==> config.mk <==
export PLATFORM = ihp-sg13g2
export DESIGN_NAME = bomb_countdown_timer
export DESIGN_NICKNAME = d
export VERILOG_FILES = /design/src/rtl/bomb_pkg.sv /design/src/rtl/bomb_tick_prescaler.sv /design/src/rtl/bomb_countdown_timer.sv
export SDC_FILE = /design/constraint.sdc
export NUM_CORES = 1
export LEC_CHECK = 0
export BUFFER_PORTS_ARGS = -buffer_cell sg13g2_buf_4
export CAP_MARGIN = 40
export CORE_MARGIN = 20
export CORE_UTILIZATION = 45
export CTS_CLUSTER_DIAMETER = 60
export DETAILED_ROUTE_END_ITERATION = 10
export PLACE_DENSITY = 0.69
export SYNTH_ARGS = -nofsm -noshare
export SYNTH_HDL_FRONTEND = slang
export SYNTH_HIERARCHICAL = 1
export SYNTH_SLANG_ARGS = --single-unit
==> constraint.sdc <==
create_clock -name clk -period 1.66 [get_ports clk]
set_input_delay 0.332 -clock clk [delete_from_list [all_inputs] [get_ports clk]]
set_output_delay 0.332 -clock clk [all_outputs]
set_load 0.02 [all_outputs]
==> src/rtl/bomb_pkg.sv <==
// Shared types and constants for the bomb countdown timer.
//   state_t : FSM state encoding, also driven out on the 3-bit state port
//   bcd_t   : one BCD digit
//   SEC_TENS_MAX / DIGIT_MAX : wrap values used by the BCD borrow chain
package bomb_pkg;

  typedef enum logic [2:0] {
    IDLE     = 3'd0,
    RUNNING  = 3'd1,
    PAUSED   = 3'd2,
    DEFUSED  = 3'd3,
    EXPLODED = 3'd4
  } state_t;

  typedef logic [3:0] bcd_t;

  localparam bcd_t SEC_TENS_MAX = 4'd5;
  localparam bcd_t DIGIT_MAX    = 4'd9;

endpackage

==> src/rtl/bomb_tick_prescaler.sv <==
// One-second tick prescaler for the bomb countdown timer.
//   clk   : system clock
//   rst_n : asynchronous active-low reset
//   en    : count enable (high while the timer is running)
//   clr   : synchronous clear of the count (on arm)
//   tick  : high on the cycle the count sits at TICK_DIV-1 while enabled
// The count wraps to 0 after the tick and holds whenever en is low.
module bomb_tick_prescaler #(
  parameter int TICK_DIV = 50_000_000
) (
  input  logic clk,
  input  logic rst_n,
  input  logic en,
  input  logic clr,
  output logic tick
);

  localparam int CW = (TICK_DIV > 2) ? $clog2(TICK_DIV) : 1;
  localparam logic [CW-1:0] LAST = CW'(TICK_DIV - 1);

  logic [CW-1:0] count;

  always_ff @(posedge clk or negedge rst_n) begin
    if (!rst_n) begin
      count <= '0;
    end else if (clr) begin
      count <= '0;
    end else if (en) begin
      count <= (count == LAST) ? '0 : count + 1'b1;
    end
  end

  assign tick = en && (count == LAST);

endmodule

==> src/rtl/bomb_countdown_timer.sv <==
// Bomb countdown timer: MM:SS BCD countdown from INIT_MIN:INIT_SEC to 00:00
// with arm / pause / disarm control and an explode indication.
//   clk, rst_n        : system clock, asynchronous active-low reset
//   arm               : pulse, load INIT value and start (from IDLE/DEFUSED/EXPLODED)
//   pause             : pulse, toggle RUNNING <-> PAUSED
//   disarm            : pulse, defuse from RUNNING/PAUSED, digits freeze
//   wrong_code        : pulse, 10 s penalty (only when BOMB_PENALTY_EN is defined)
//   min_tens..sec_ones: registered BCD digits
//   state             : registered FSM state (bomb_pkg encoding)
//   running, exploded : registered state decodes
// Build option: define BOMB_PENALTY_EN to enable the wrong_code penalty;
// without it wrong_code is ignored and no penalty logic exists.
//
// state    | meaning
// IDLE     | after reset, waiting for arm
// RUNNING  | counting down, prescaler enabled
// PAUSED   | digits and prescaler frozen
// DEFUSED  | disarmed, digits frozen at the defuse value
// EXPLODED | time ran out, digits at 00:00
module bomb_countdown_timer
  import bomb_pkg::*;
#(
  parameter int TICK_DIV = 50_000_000,
  parameter int INIT_MIN = 5,
  parameter int INIT_SEC = 0
) (
  input  logic       clk,
  input  logic       rst_n,
  input  logic       arm,
  input  logic       pause,
  input  logic       disarm,
  input  logic       wrong_code,
  output logic [3:0] min_tens,
  output logic [3:0] min_ones,
  output logic [3:0] sec_tens,
  output logic [3:0] sec_ones,
  output logic [2:0] state,
  output logic       running,
  output logic       exploded
);

  localparam bcd_t INIT_MT   = bcd_t'(INIT_MIN / 10);
  localparam bcd_t INIT_MO   = bcd_t'(INIT_MIN % 10);
  localparam bcd_t INIT_ST   = bcd_t'(INIT_SEC / 10);
  localparam bcd_t INIT_SO   = bcd_t'(INIT_SEC % 10);
  localparam bit   INIT_ZERO = (INIT_MIN == 0) && (INIT_SEC == 0);

  state_t state_q, state_d;
  bcd_t   mt_q, mo_q, st_q, so_q;
  bcd_t   mt_d, mo_d, st_d, so_d;
  logic   running_q, exploded_q;
  logic   tick, pre_en, pre_clr, at_last_sec;

  assign pre_en = (state_q == RUNNING);

  bomb_tick_prescaler #(.TICK_DIV(TICK_DIV)) u_prescaler (
    .clk  (clk),
    .rst_n(rst_n),
    .en   (pre_en),
    .clr  (pre_clr),
    .tick (tick)
  );

  // 00:01 (or 00:00 defensively): the next tick ends the countdown.
  assign at_last_sec = (mt_q == 4'd0) && (mo_q == 4'd0) && (st_q == 4'd0) && (so_q <= 4'd1);

`ifdef BOMB_PENALTY_EN
  // 10 s penalty: only the tens-of-seconds digit and above move.
  logic pen_explode;
  bcd_t pen_mt, pen_mo, pen_st;

  always_comb begin
    pen_explode = (mt_q == 4'd0) && (mo_q == 4'd0) &&
                  ((st_q == 4'd0) || ((st_q == 4'd1) && (so_q == 4'd0)));
    pen_mt = mt_q;
    pen_mo = mo_q;
    pen_st = st_q;
    if (st_q != 4'd0) begin
      pen_st = st_q - 1'b1;
    end else begin
      pen_st = SEC_TENS_MAX;
      if (mo_q != 4'd0) begin
        pen_mo = mo_q - 1'b1;
      end else begin
        pen_mo = DIGIT_MAX;
        pen_mt = mt_q - 1'b1;
      end
    end
  end
`else
  logic unused_wrong_code;
  assign unused_wrong_code = wrong_code;
`endif

  always_comb begin
    state_d = state_q;
    mt_d    = mt_q;
    mo_d    = mo_q;
    st_d    = st_q;
    so_d    = so_q;
    pre_clr = 1'b0;
    case (state_q)
      IDLE, DEFUSED, EXPLODED: begin
        if (arm) begin
          pre_clr = 1'b1;
          mt_d    = INIT_MT;
          mo_d    = INIT_MO;
          st_d    = INIT_ST;
          so_d    = INIT_SO;
          state_d = INIT_ZERO ? EXPLODED : RUNNING;
        end
      end
      RUNNING, PAUSED: begin
        if (disarm) begin
          state_d = DEFUSED;
        end
`ifdef BOMB_PENALTY_EN
        else if (wrong_code) begin
          if (pen_explode) begin
            mt_d    = 4'd0;
            mo_d    = 4'd0;
            st_d    = 4'd0;
            so_d    = 4'd0;
            state_d = EXPLODED;
          end else begin
            mt_d = pen_mt;
            mo_d = pen_mo;
            st_d = pen_st;
          end
        end
`endif
        else if (pause) begin
          state_d = (state_q == RUNNING) ? PAUSED : RUNNING;
        end else if (tick) begin
          // tick can only be high in RUNNING, the prescaler is disabled otherwise
          if (at_last_sec) begin
            mt_d    = 4'd0;
            mo_d    = 4'd0;
            st_d    = 4'd0;
            so_d    = 4'd0;
            state_d = EXPLODED;
          end else if (so_q != 4'd0) begin
            so_d = so_q - 1'b1;
          end else begin
            so_d = DIGIT_MAX;
            if (st_q != 4'd0) begin
              st_d = st_q - 1'b1;
            end else begin
              st_d = SEC_TENS_MAX;
              if (mo_q != 4'd0) begin
                mo_d = mo_q - 1'b1;
              end else begin
                mo_d = DIGIT_MAX;
                mt_d = mt_q - 1'b1;
              end
            end
          end
        end
      end
      default: state_d = IDLE;
    endcase
  end

  always_ff @(posedge clk or negedge rst_n) begin
    if (!rst_n) begin
      state_q    <= IDLE;
      mt_q       <= 4'd0;
      mo_q       <= 4'd0;
      st_q       <= 4'd0;
      so_q       <= 4'd0;
      running_q  <= 1'b0;
      exploded_q <= 1'b0;
    end else begin
      state_q    <= state_d;
      mt_q       <= mt_d;
      mo_q       <= mo_d;
      st_q       <= st_d;
      so_q       <= so_d;
      running_q  <= (state_d == RUNNING);
      exploded_q <= (state_d == EXPLODED);
    end
  end

  assign min_tens = mt_q;
  assign min_ones = mo_q;
  assign sec_tens = st_q;
  assign sec_ones = so_q;
  assign state    = state_q;
  assign running  = running_q;
  assign exploded = exploded_q;

endmodule
# Word-level counts from Yosys, hierarchy flattened
# Index checks and enable logic that the tools add are counted.
[totals]
reg_bits = 47
latchBits = 0
ram_bits = 0
mem_bits_ro = 0
input_bits = 6
out_inout_bits = 21
elab_cells = 90
n_memories = 0
[classes]
addsub = 5
mul = 0
div_mod_pow = 0
magnitude_cmp = 1
n_eq_ne = 14
shift = 0
n_mux = 43
bitwise = 0
n_reduce_logical = 19
[op_table]
columns = ["operator", "n"]
rows = [
  ["$mux W4", 27],
  ["$mux W26", 3],
  ["$pmux W4 S2", 4],
  ["$add A26 B1 Y26 const B", 1],
  ["$eq A26 B26 Y1 const B", 1],
  ["$sub A4 B1 Y4 const B", 4],
  ["$mux W3", 5],
  ["$logic_not A4 Y1", 3],
  ["$reduce_bool A4 Y1", 3],
  ["$ne A3 B3 Y1 const B", 3],
  ["$ne A2 B2 Y1 const B", 4],
  ["$reduce_and A8 Y1", 1],
  ["$reduce_and A7 Y1", 1],
  ["$eq A3 B1 Y1 const B", 2],
  ["$eq A3 B2 Y1 const B", 2],
  ["$eq A3 B3 Y1 const B", 2],
  ["$pmux W3 S2", 1],
  ["$reduce_and A6 Y1", 1],
  ["$reduce_and A5 Y1", 1],
  ["$le A4 B1 Y1 const B", 1],
  ["$logic_and A1 B1 Y1", 4],
  ["$reduce_bool A2 Y1", 2],
  ["$logic_not A3 Y1", 1],
  ["$reduce_or A3 Y1", 1],
  ["3 further kinds", 4],
]

# Longest topological paths before layout
# Gate-level depths: netlist of run 1.
[depth]
depth_word = 10
depth_mapped = 12
depth_no_buf = 9

# Cells and area by module
# Netlist of run 1, hierarchy kept.
[by_module_without_submodules]
columns = ["mod", "instances", "cells_per_inst", "area_each_um2", "seq_area_each_um2"]
rows = [
  ["bomb_tick_prescaler", 1, 153, 2529.2, 1273.7],
  ["bomb_countdown_timer", 1, 153, 2235.2, 979.8],
]

# Worst setup path before layout of run 1
# OpenSTA, ideal clock, no wires.
[synth_path]
path_type = "flip-flop to flip-flop"
from = "reg u_prescaler.count[0]"
to = "reg mo_q[3] (netlist: min_ones[3])"
setup_time_ns = 0.123
t_arrival_ns = 1.634
required_ns = 1.537
setup_slack_ns = -0.097
path_stages_with_launch = 10
n_path_buf = 1
synth_period_minus_slack_ns = 1.757
cell_sequence = "dfrbpq_1 nand4_1 nor3_1 nand4_1 buf_1 nor2_1 nand4_1 a221oi_1 nor2b_1 o21ai_1"
[synth_between]
elab_chain_len = 4
[synth_lines]
columns = ["element", "line_no", "text"]
rows = [
  ["start: declaration", "bomb_tick_prescaler.sv:21", "logic [CW-1:0] count;"],
  ["start signal: assignment", "bomb_tick_prescaler.sv:29", "count <= (count == LAST) ? '0 : count + 1'b1;"],
  ["$eq A26 B26 Y1", "bomb_tick_prescaler.sv:33", "assign tick = en && (count == LAST);"],
  ["$logic_and A1 B1 Y1", "bomb_tick_prescaler.sv:33", ""],
  ["named net tick", "bomb_countdown_timer.sv:52", "logic tick, pre_en, pre_clr, at_last_sec;"],
  ["$ne A2 B2 Y1 (no line)", "-", ""],
  ["$reduce_and A7 Y1 (no line)", "-", ""],
  ["end signal: assignment", "bomb_countdown_timer.sv:176", "mo_q <= mo_d;"],
  ["end: declaration", "bomb_countdown_timer.sv:49", "bcd_t mt_q, mo_q, st_q, so_q;"],
]
# The timed path passes the listed nets, and every way through them passes these cells.
# A chain may end at the register's enable or synchronous reset.

# Worst setup path after layout of run 1
[layout_path]
from = "reg u_prescaler.count[20]"
to = "reg mo_q[2] (netlist: min_ones[2])"
# Same word-level chain as after synthesis.

==> results of run 1 <==
worst register-to-register path: stages, from the launching register on:
cell and delay, ns:
dfrbpq_1 0.19, nand4_1 0.21, nor4_2 0.13, nand4_1 0.17
nor2_2 0.11, nand4_1 0.14, a221oi_1 0.26, buf_1 0.13
nand2b_1 0.07, nand3_1 0.08
how the worst min path moves through the flow:
| stage | start | end | slack [ns] | depth (start not counted) |
|---|---|---|---|---|
| 6_report | sec_tens[3] | sec_tens[3] | 0.30 | 2 |
| 5_1_grt | rst_n | sec_tens[3] | 0.29 | 1 |
| 4_1_cts | rst_n | sec_tens[0] | 0.31 | 1 |
| 3_5_place_dp | sec_tens[3] | sec_tens[3] | 0.29 | 2 |
| 3_3_place_gp | sec_tens[3] | sec_tens[3] | 0.28 | 2 |
| 2_1_floorplan | u_prescaler/count[23] | u_prescaler/count[23] | 0.29 | 2 |
logic make-up (layout without fill, tap and decap cells):
family          Yosys count  count (layout)  share of synthesized area
compound gates           43              43                     0.0921
simple gates            161             161                      0.309
buf+inv                  33             103                     0.0548
xor+xnor                 22              22                     0.0670
flops                    46              46                      0.473
mux                       1               1                    0.00381
metrics by stage:
stage	power [uW]	util
finish	3430	0.545
global route	3630	0.545
CTS	3420	0.536
detailed placement	2970	0.521
global placement	2940	0.521
floorplan	2620	-
sequential cells by signal, indices dropped and copies added (netlist names):
register	cells
min_tens	4
u_prescaler/count	26
sec_ones	4
running	1
sec_tens	4
min_ones	4
state	2
exploded	1
power breakdown:
part	internal (uW)	total, uW	switching (uW)
logic	452	1130	680
registers	1730	1860	126
clock network	203	443	240
total	2380	3430	1050
timing repair:
action                     in CTS  in global routing
pin swaps                       1                  9
gates resized for setup         0                 10
setup buffers                   1                  8
setup endpoints to repair       2                 16
cells in the final DEF, fill, tap and decap left out, drive strengths merged, types with 7 or more instances in the layout:
cell type | synthesis | layout
nand2 | 25 | 25
xor2 | 17 | 17
buf | 13 | 81
nand4 | 17 | 17
inv | 20 | 22
nand3 | 25 | 25
nor3 | 13 | 13
dfrbpq | 46 | 46
nand2b | 7 | 7
nor4 | 10 | 10
nor2 | 39 | 39
a21oi | 12 | 12
o21ai | 17 | 17
metal layers:
layer	vias up	routed length, um
Metal1	1248	-
Metal2	1076	4590
Metal4	0	508
Metal3	72	3500
Metal5	-	0
layout make-up:
class                   instances  area, um2  share of cell area
clock buffers                   9        131              0.0237
flip-flops and latches         46       2260               0.411
inverters                      20        109              0.0198
clock inverters                 2       10.9             0.00198
repair buffers                 72        715               0.130
multi-input cells             227       2280               0.414
==> flow_summary.yaml, run 1 <==
placement:
  place_hpwl_mm: 6.59
  post-place-ws_ns: 0.00903
  place.gp.congestion: 0.494
  dp_cells: 356
  io_buffers: 25
  place_area_mm2: 0.00526
global_route:
  grt_pass1_wl_mm: 13.8
  track_usage: 0.0596
  grt_max_degree: 9
  top_usage_layer: "Metal2"
  grt_pass1_vias: 2303
  use_metal4: 0
  grt_use_metal2: 0.162
  metal3_usage: 0.0861
  grt.overflow.total: 0
  antenna_found_initial: 0
sta:
  timing.final.crit_share: 0.970
  fmax_ghz: 0.621
  drv_fanout: 0
  fin_crit_ns: 1.61
  finClkSkew_ns: 0.00350
  grt_setup_unrepaired: "yes"
  report.final.slew_viol_count: 0
  hold_ws_ns: 0.304
  slew-limit-headroom: 0.867
  setup_viol: 0
  tns_ns: 0
  setup_ws_ns: 0.0490
  hold_viol: 0
  worst_slew_pin_slew_ns: 0.332
flow_run:
  maxCapViolations: 0
floorplan:
  die_x_um: 143
  start_util: 0.472
  io_pins: 27
  tapCellCount: 0
  die_h_um: 143
  rows: 26
  core_mm2: 0.0101
  die_area_mm2: 0.0204
setup_path:
  crit_path_start_kind: "flip-flop"
  cp_max_fo: 4
  crit_type: "flip-flop to flip-flop"
  crit_required_ns: 1.76
  cpMostUsedCell: "nand4_1"
  path_cells: "nand4_1 -> nor4_2 -> nand4_1 -> nor2_2 -> nand4_1 -> a221oi_1 -> buf_1 -> nand2b_1 -> nand3_1"
  cp_num_buf_inv: 1
  slowest_delay_ns: 0.26
  r2r-end: "min_ones[2]"
  critical-path-top-delay-family: "simple AND/OR/NAND/NOR gates"
  reg2reg_from: "u_prescaler/count[20]"
  crit_end: "min_ones[2]"
  setup.worst_path.start: "u_prescaler/count[20]"
  crit_arrival_ns: 1.71
  r2r_slack_ns: 0.05
  end_kind: "flip-flop"
  cp_slowest_cell: "a221oi_1"
  cp.depth: 9
  reg2reg_depth: 9
clock_tree:
  cts.htree.levels: 3
  insertion_delay_ns: 0.23
  ctsHoldBuffers: 0
  cts_buffers: 9
  clock-sinks: 46
  cts-root-buf: "buf_4"
  ctsLongestPathBuffers: 2
  path_clk_slew_ns: 0.05
  cts_tree: "built"
synthesis:
  synth_nets: 312
  synthesis.area_mm2: 0.00476
  seq_area_frac_synth: 0.473
  syn_inst: 306
  yosysTopAreaCell: "dfrbpq_1"
  ys_seq_elements: 46
  ys_warn_count: 4
  ys_types: 32
  synth_area_leaders: "dfrbpq_1 (47%), nor2_1 (5.8%), xor2_1 (5.2%)"
  synth_ff_type: "dfrbpq_1"
  synthTopCellsByCount: "dfrbpq_1 (46), nor2_1 (38), nand2_1 (25), nand3_1 (25), inv_1 (20)"
  synth_area_per_cell_um2: 15.6
  synth_top_area_frac: 0.473
  synth_most_common_cell: "dfrbpq_1"
layout:
  nets: 382
  stdcell_count: 376
  drive_gt1_frac: 0.133
  syn_to_final_growth_pct: 15.5
  final_area_mm2: 0.00550
  antenna_cells: 0
  nFillCells: 590
detailed_routing:
  ant_nets: 0
  wl_per_cell_um: 22.9
  routed_wl_mm: 8.60
  drtIter0Drc: 142
  vias: 2396
  dr.pass1.iters: 4
  routed_via_density: 6.37
  drc_errors: 0
power:
  p_leak_uw: 0.307
  powerDensity_mw_per_mm2: 623
  peakVddDrop_mv: 5.42
hold_path:
  hold_class: "flip-flop to flip-flop"
outcome:
  status: "complete, no violations"
No activity file was read; power rests on OpenSTA's default activity.
==> run 2: changes to the inputs <==
Settings changed: CORE_UTILIZATION 45 to 53, PLACE_DENSITY 0.69 to 0.79.
==> flow_summary.yaml, run 2 (synthesis results as in run 1) <==
outcome:
  status: "complete, no violations"
global_route:
  grt.overflow.total: 0
  antenna_found_initial: 0
  grt_pass1_wl_mm: 13.6
  grt_pass1_vias: 2240
  grt_max_degree: 9
  use_metal4: 0
  metal3_usage: 0.0887
  top_usage_layer: "Metal2"
  grt_use_metal2: 0.192
  track_usage: 0.0668
clock_tree:
  cts-root-buf: "buf_4"
  cts.htree.levels: 3
  clock-sinks: 46
  insertion_delay_ns: 0.23
  path_clk_slew_ns: 0.05
  cts_buffers: 9
  cts_tree: "built"
  ctsLongestPathBuffers: 2
power:
  peakVddDrop_mv: 4.92
  powerDensity_mw_per_mm2: 625
  p_leak_uw: 0.217
layout:
  syn_to_final_growth_pct: 15.3
  final_area_mm2: 0.00549
  nets: 380
  final_cell_mix: "dfrbpq_1 (42), buf_1 (41), nor2_1 (36)"
  stdcell_count: 374
  largest_reg_flops: 26
  drive_gt1_frac: 0.139
  regMostFlops: "u_prescaler/count"
  final_common_cell: "dfrbpq_1"
  antenna_cells: 0
floorplan:
  core_mm2: 0.00858
  die_x_um: 135
  die_h_um: 135
  tapCellCount: 0
  rows: 24
  io_pins: 27
  start_util: 0.555
  die_area_mm2: 0.0182
detailed_routing:
  wl_per_cell_um: 22.7
  dr.pass1.iters: 4
  routed_via_density: 6.34
  dr_wl_metal4_um: 379
  drtIter0Drc: 162
  wl_metal2_mm: 4.83
  wl_metal3_mm: 3.28
  ant_nets: 0
  routed_wl_mm: 8.49
  drc_errors: 0
  vias: 2371
setup_path:
  crit_arrival_ns: 1.71
  end_kind: "flip-flop"
  crit_path_start_kind: "flip-flop"
  reg2reg_from: "u_prescaler/count[0]"
  crit_type: "flip-flop to flip-flop"
  cp_max_fo: 5
  crit_required_ns: 1.77
  setup.worst_path.start: "u_prescaler/count[0]"
flow_run:
  maxCapViolations: 0
sta:
  report.final.slew_viol_count: 0
  fin_crit_ns: 1.60
  timing.final.crit_share: 0.963
  fmax_ghz: 0.626
  worst_slew_pin_slew_ns: 0.307
  setup_viol: 0
  grt_setup_unrepaired: "yes"
  hold_viol: 0
  slew-limit-headroom: 0.878
  finClkSkew_ns: 0.00593
  setup_ws_ns: 0.0618
  drv_fanout: 0
placement:
  post-place-ws_ns: 0.0565
  dp_cells: 356
  place_hpwl_mm: 6.31
  place.gp.congestion: 0.508
  io_buffers: 25
  place_area_mm2: 0.00526
hold_path:
  hold_class: "primary input to asynchronous set/reset pin"
run 2: layout make-up:
type / count / area, um2
clock buffer: 9 / 131
multi-input combinational: 227 / 2280
inverter: 20 / 109
timing repair buffer: 70 / 702
clock inverter: 2 / 10.9
sequential: 46 / 2260
fill: 458 / 3090
run 2: path summary, 6_finish.rpt:
kind                                         end  slack [ns]  cells after the start
max reg2reg                          min_ones[3]        0.06                     10
max                                  min_ones[3]        0.06                     10
max in group asynchronous  u_prescaler/count[10]        0.89                      3
min reg2reg                          sec_tens[3]        0.30                      2
min                                  sec_tens[3]        0.30                      1
min in group clk                     sec_tens[3]        0.30                      2
run 2: timing repair:
item / 4_1_cts / 5_1_grt
endpoints found under the setup margin: 0 / 17
gates resized for setup: 0 / 11
hold buffers: 0 / 0
setup buffers: 0 / 7
run 2: per-stage QoR:
stage	utilization	hold slack [ns]	total power [uW]	TNS [ns]
after global routing	0.640	0.281	3620	-0.258
after global placement	0.613	0.280	2940	0
final	0.640	0.300	3430	0
after CTS	0.630	0.294	3420	0
after floorplan	-	0.290	2620	0
after detailed placement	0.613	0.290	2970	0
run 2: metal layers:
layer	up-vias	share of wire
Metal2	1064	0.57
Metal3	65	0.39
Metal4	0	0.045
Metal5	-	0
Metal1	1242	-
run 2: power breakdown:
group          switching, uW  internal [uW]
sequential               125           1730
clock                    241            203
combinational            684            452
total                   1050           2380
run 2: worst max-delay path, stage by stage, from the launching register on:
cell	delay, ns
dfrbpq_2	0.21
nand4_1	0.17
nor3_1	0.13
nand4_1	0.18
nor2_2	0.11
nand4_1	0.13
buf_1	0.10
a221oi_1	0.12
buf_2	0.13
nand4_1	0.13
o21ai_1	0.06
==> run 3: changes to the inputs <==
Settings changed: BUFFER_PORTS_ARGS -buffer_cell sg13g2_buf_4 to default, CAP_MARGIN 40 to 20, CORE_UTILIZATION 53 to 55, DONT_BUFFER_PORTS from default to 1, PLACE_DENSITY 0.79 to 0.78, SETUP_SLACK_MARGIN from default to 0.1.
==> flow_summary.yaml, run 3 (synthesis results as in run 1) <==
power:
  p_int_uw: 2310
  clkPwrFrac: 0.146
  power_frac_seq: 0.566
  netSwitchingPower_uw: 1030
  pwr-share-comb: 0.288
  powerDensity_mw_per_mm2: 646
  p_leak_uw: 0.205
  swShare: 0.309
  peakVddDrop_mv: 5.85
sta:
  fin_crit_ns: 1.59
  drv_fanout: 0
  hold_ws_ns: 0.196
  fmax_ghz: 0.631
  slew-limit-headroom: 0.881
  hold_viol: 0
  setup_viol: 0
  grt_setup_unrepaired: "yes"
  report.final.slew_viol_count: 0
  tns_ns: 0
  worst_slew_pin_slew_ns: 0.299
  timing.final.crit_share: 0.955
  finClkSkew_ns: 0.00762
layout:
  nets: 355
  final_cell_mix: "buf_1 (45), dfrbpq_1 (42), nor2_1 (36)"
  drive_gt1_frac: 0.0847
  post-route-util: 0.643
  syn_to_final_growth_pct: 8.64
  final_common_cell: "buf_1"
  antenna_cells: 0
  regMostFlops: "u_prescaler/count"
  largest_reg_flops: 26
detailed_routing:
  routed_via_density: 6.55
  routed_wl_mm: 8.33
  ant_nets: 0
  dr_wl_metal4_um: 282
  drtIter0Drc: 130
  wl_metal3_mm: 3.42
  drc_errors: 0
  wl_per_cell_um: 23.5
  dr.pass1.iters: 4
  vias: 2320
  wl_metal2_mm: 4.62
global_route:
  track_usage: 0.0670
  grt_pass1_vias: 2219
  grt_pass1_wl_mm: 13.5
  antenna_found_initial: 0
  grt.overflow.total: 0
  grt_max_degree: 47
placement:
  io_buffers: 0
  place.gp.congestion: 0.500
  place_hpwl_mm: 6.15
setup_path:
  cpMostUsedCell: "nand4_1"
  crit_arrival_ns: 1.70
  crit_path_start_kind: "flip-flop"
  end_kind: "flip-flop"
  cp_max_fo: 5
  setup.worst_path.start: "u_prescaler/count[23]"
  crit_type: "flip-flop to flip-flop"
  critical-path-top-delay-family: "simple AND/OR/NAND/NOR gates"
  reg2reg_from: "u_prescaler/count[23]"
  cp_slowest_cell: "dfrbpq_1"
  slowest_delay_ns: 0.18
  path_cells: "nand4_1 -> nor4_1 -> nand4_1 -> buf_2 -> nor2_2 -> nand4_1 -> buf_2 -> a221oi_1 -> buf_2 -> nand4_1 -> o21ai_1"
  cp_num_buf_inv: 3
  crit_required_ns: 1.77
clock_tree:
  cts_buffers: 9
  insertion_delay_ns: 0.23
  ctsLongestPathBuffers: 2
  path_clk_slew_ns: 0.05
  cts-root-buf: "buf_4"
  clock-sinks: 46
  ctsHoldBuffers: 0
  cts_tree: "built"
  cts.htree.levels: 3
hold_path:
  hold_class: "primary input to asynchronous set/reset pin"
floorplan:
  start_util: 0.592
  io_pins: 27
  tapCellCount: 0
  die_area_mm2: 0.0177
  rows: 23
  die_h_um: 133
  die_x_um: 133
  core_mm2: 0.00805
outcome:
  status: "complete, no violations"
flow_run:
  maxCapViolations: 0
==> run 3: worst reg2reg max path, delay by kind of cell (launching register included) <==
family / cells / stage delay, ns
and+or+nand+nor: 6 / 0.74
buffers and inverters: 3 / 0.36
DFF: 1 / 0.18
AOI/OAI and AO/OA: 2 / 0.18
==> run 3: path summary, 6_finish.rpt <==
kind	endpoint	slack [ns]	cells past startpoint
max in group asynchronous	u_prescaler/count[7]	1.41	0
worst max-delay path	min_ones[3]	0.07	11
worst min-delay path	sec_tens[2]	0.20	0
min in group clk	exploded	0.25	3
worst max register to register	min_ones[3]	0.07	11
worst min register to register	u_prescaler/count[6]	0.34	2
==> run 3: final cells by class <==
type,count,area [um2]
clock buffers,14,167
flip-flops and latches,46,2260
multi-input cells,227,2280
fillers,400,2880
repair buffers,45,350
inverters,20,109
clock inverters,2,10.9
==> run 3: per-stage QoR <==
stage                     cell area (um2)  cells  total power (uW)  setup slack [ns]
after floorplan                      4790    306              2650            0.0224
after global placement               4890    329              2800            0.0171
after detailed placement             4890    329              2840           -0.0167
after CTS                            5120    350              3330            0.0549
after global routing                 5180    354              3520           -0.0570
final                                5180    354              3350            0.0745
==> run 3: per-layer routing <==
layer | part of all wire | global-route usage | vias up
Metal5 | 0 | 0 | -
Metal4 | 0.034 | 0 | 0
Metal3 | 0.41 | 0.0993 | 58
Metal2 | 0.56 | 0.179 | 1064
Metal1 | - | - | 1198
==> run 3: what timing repair did <==
item,4_1_cts,5_1_grt
setup buffers,5,4
endpoints found under the hold margin,0,0
pin swaps,7,5
gates resized for setup,4,7
endpoints found under the setup margin,14,20
==> run 3: power groups by stage <==
stage	Combinational [uW]	Clock, uW	Sequential (uW)
floorplan	738	0	1910
global placement	884	0	1920
detailed placement	916	0	1920
CTS	930	502	1900
global route	1070	539	1920
finish	963	487	1900
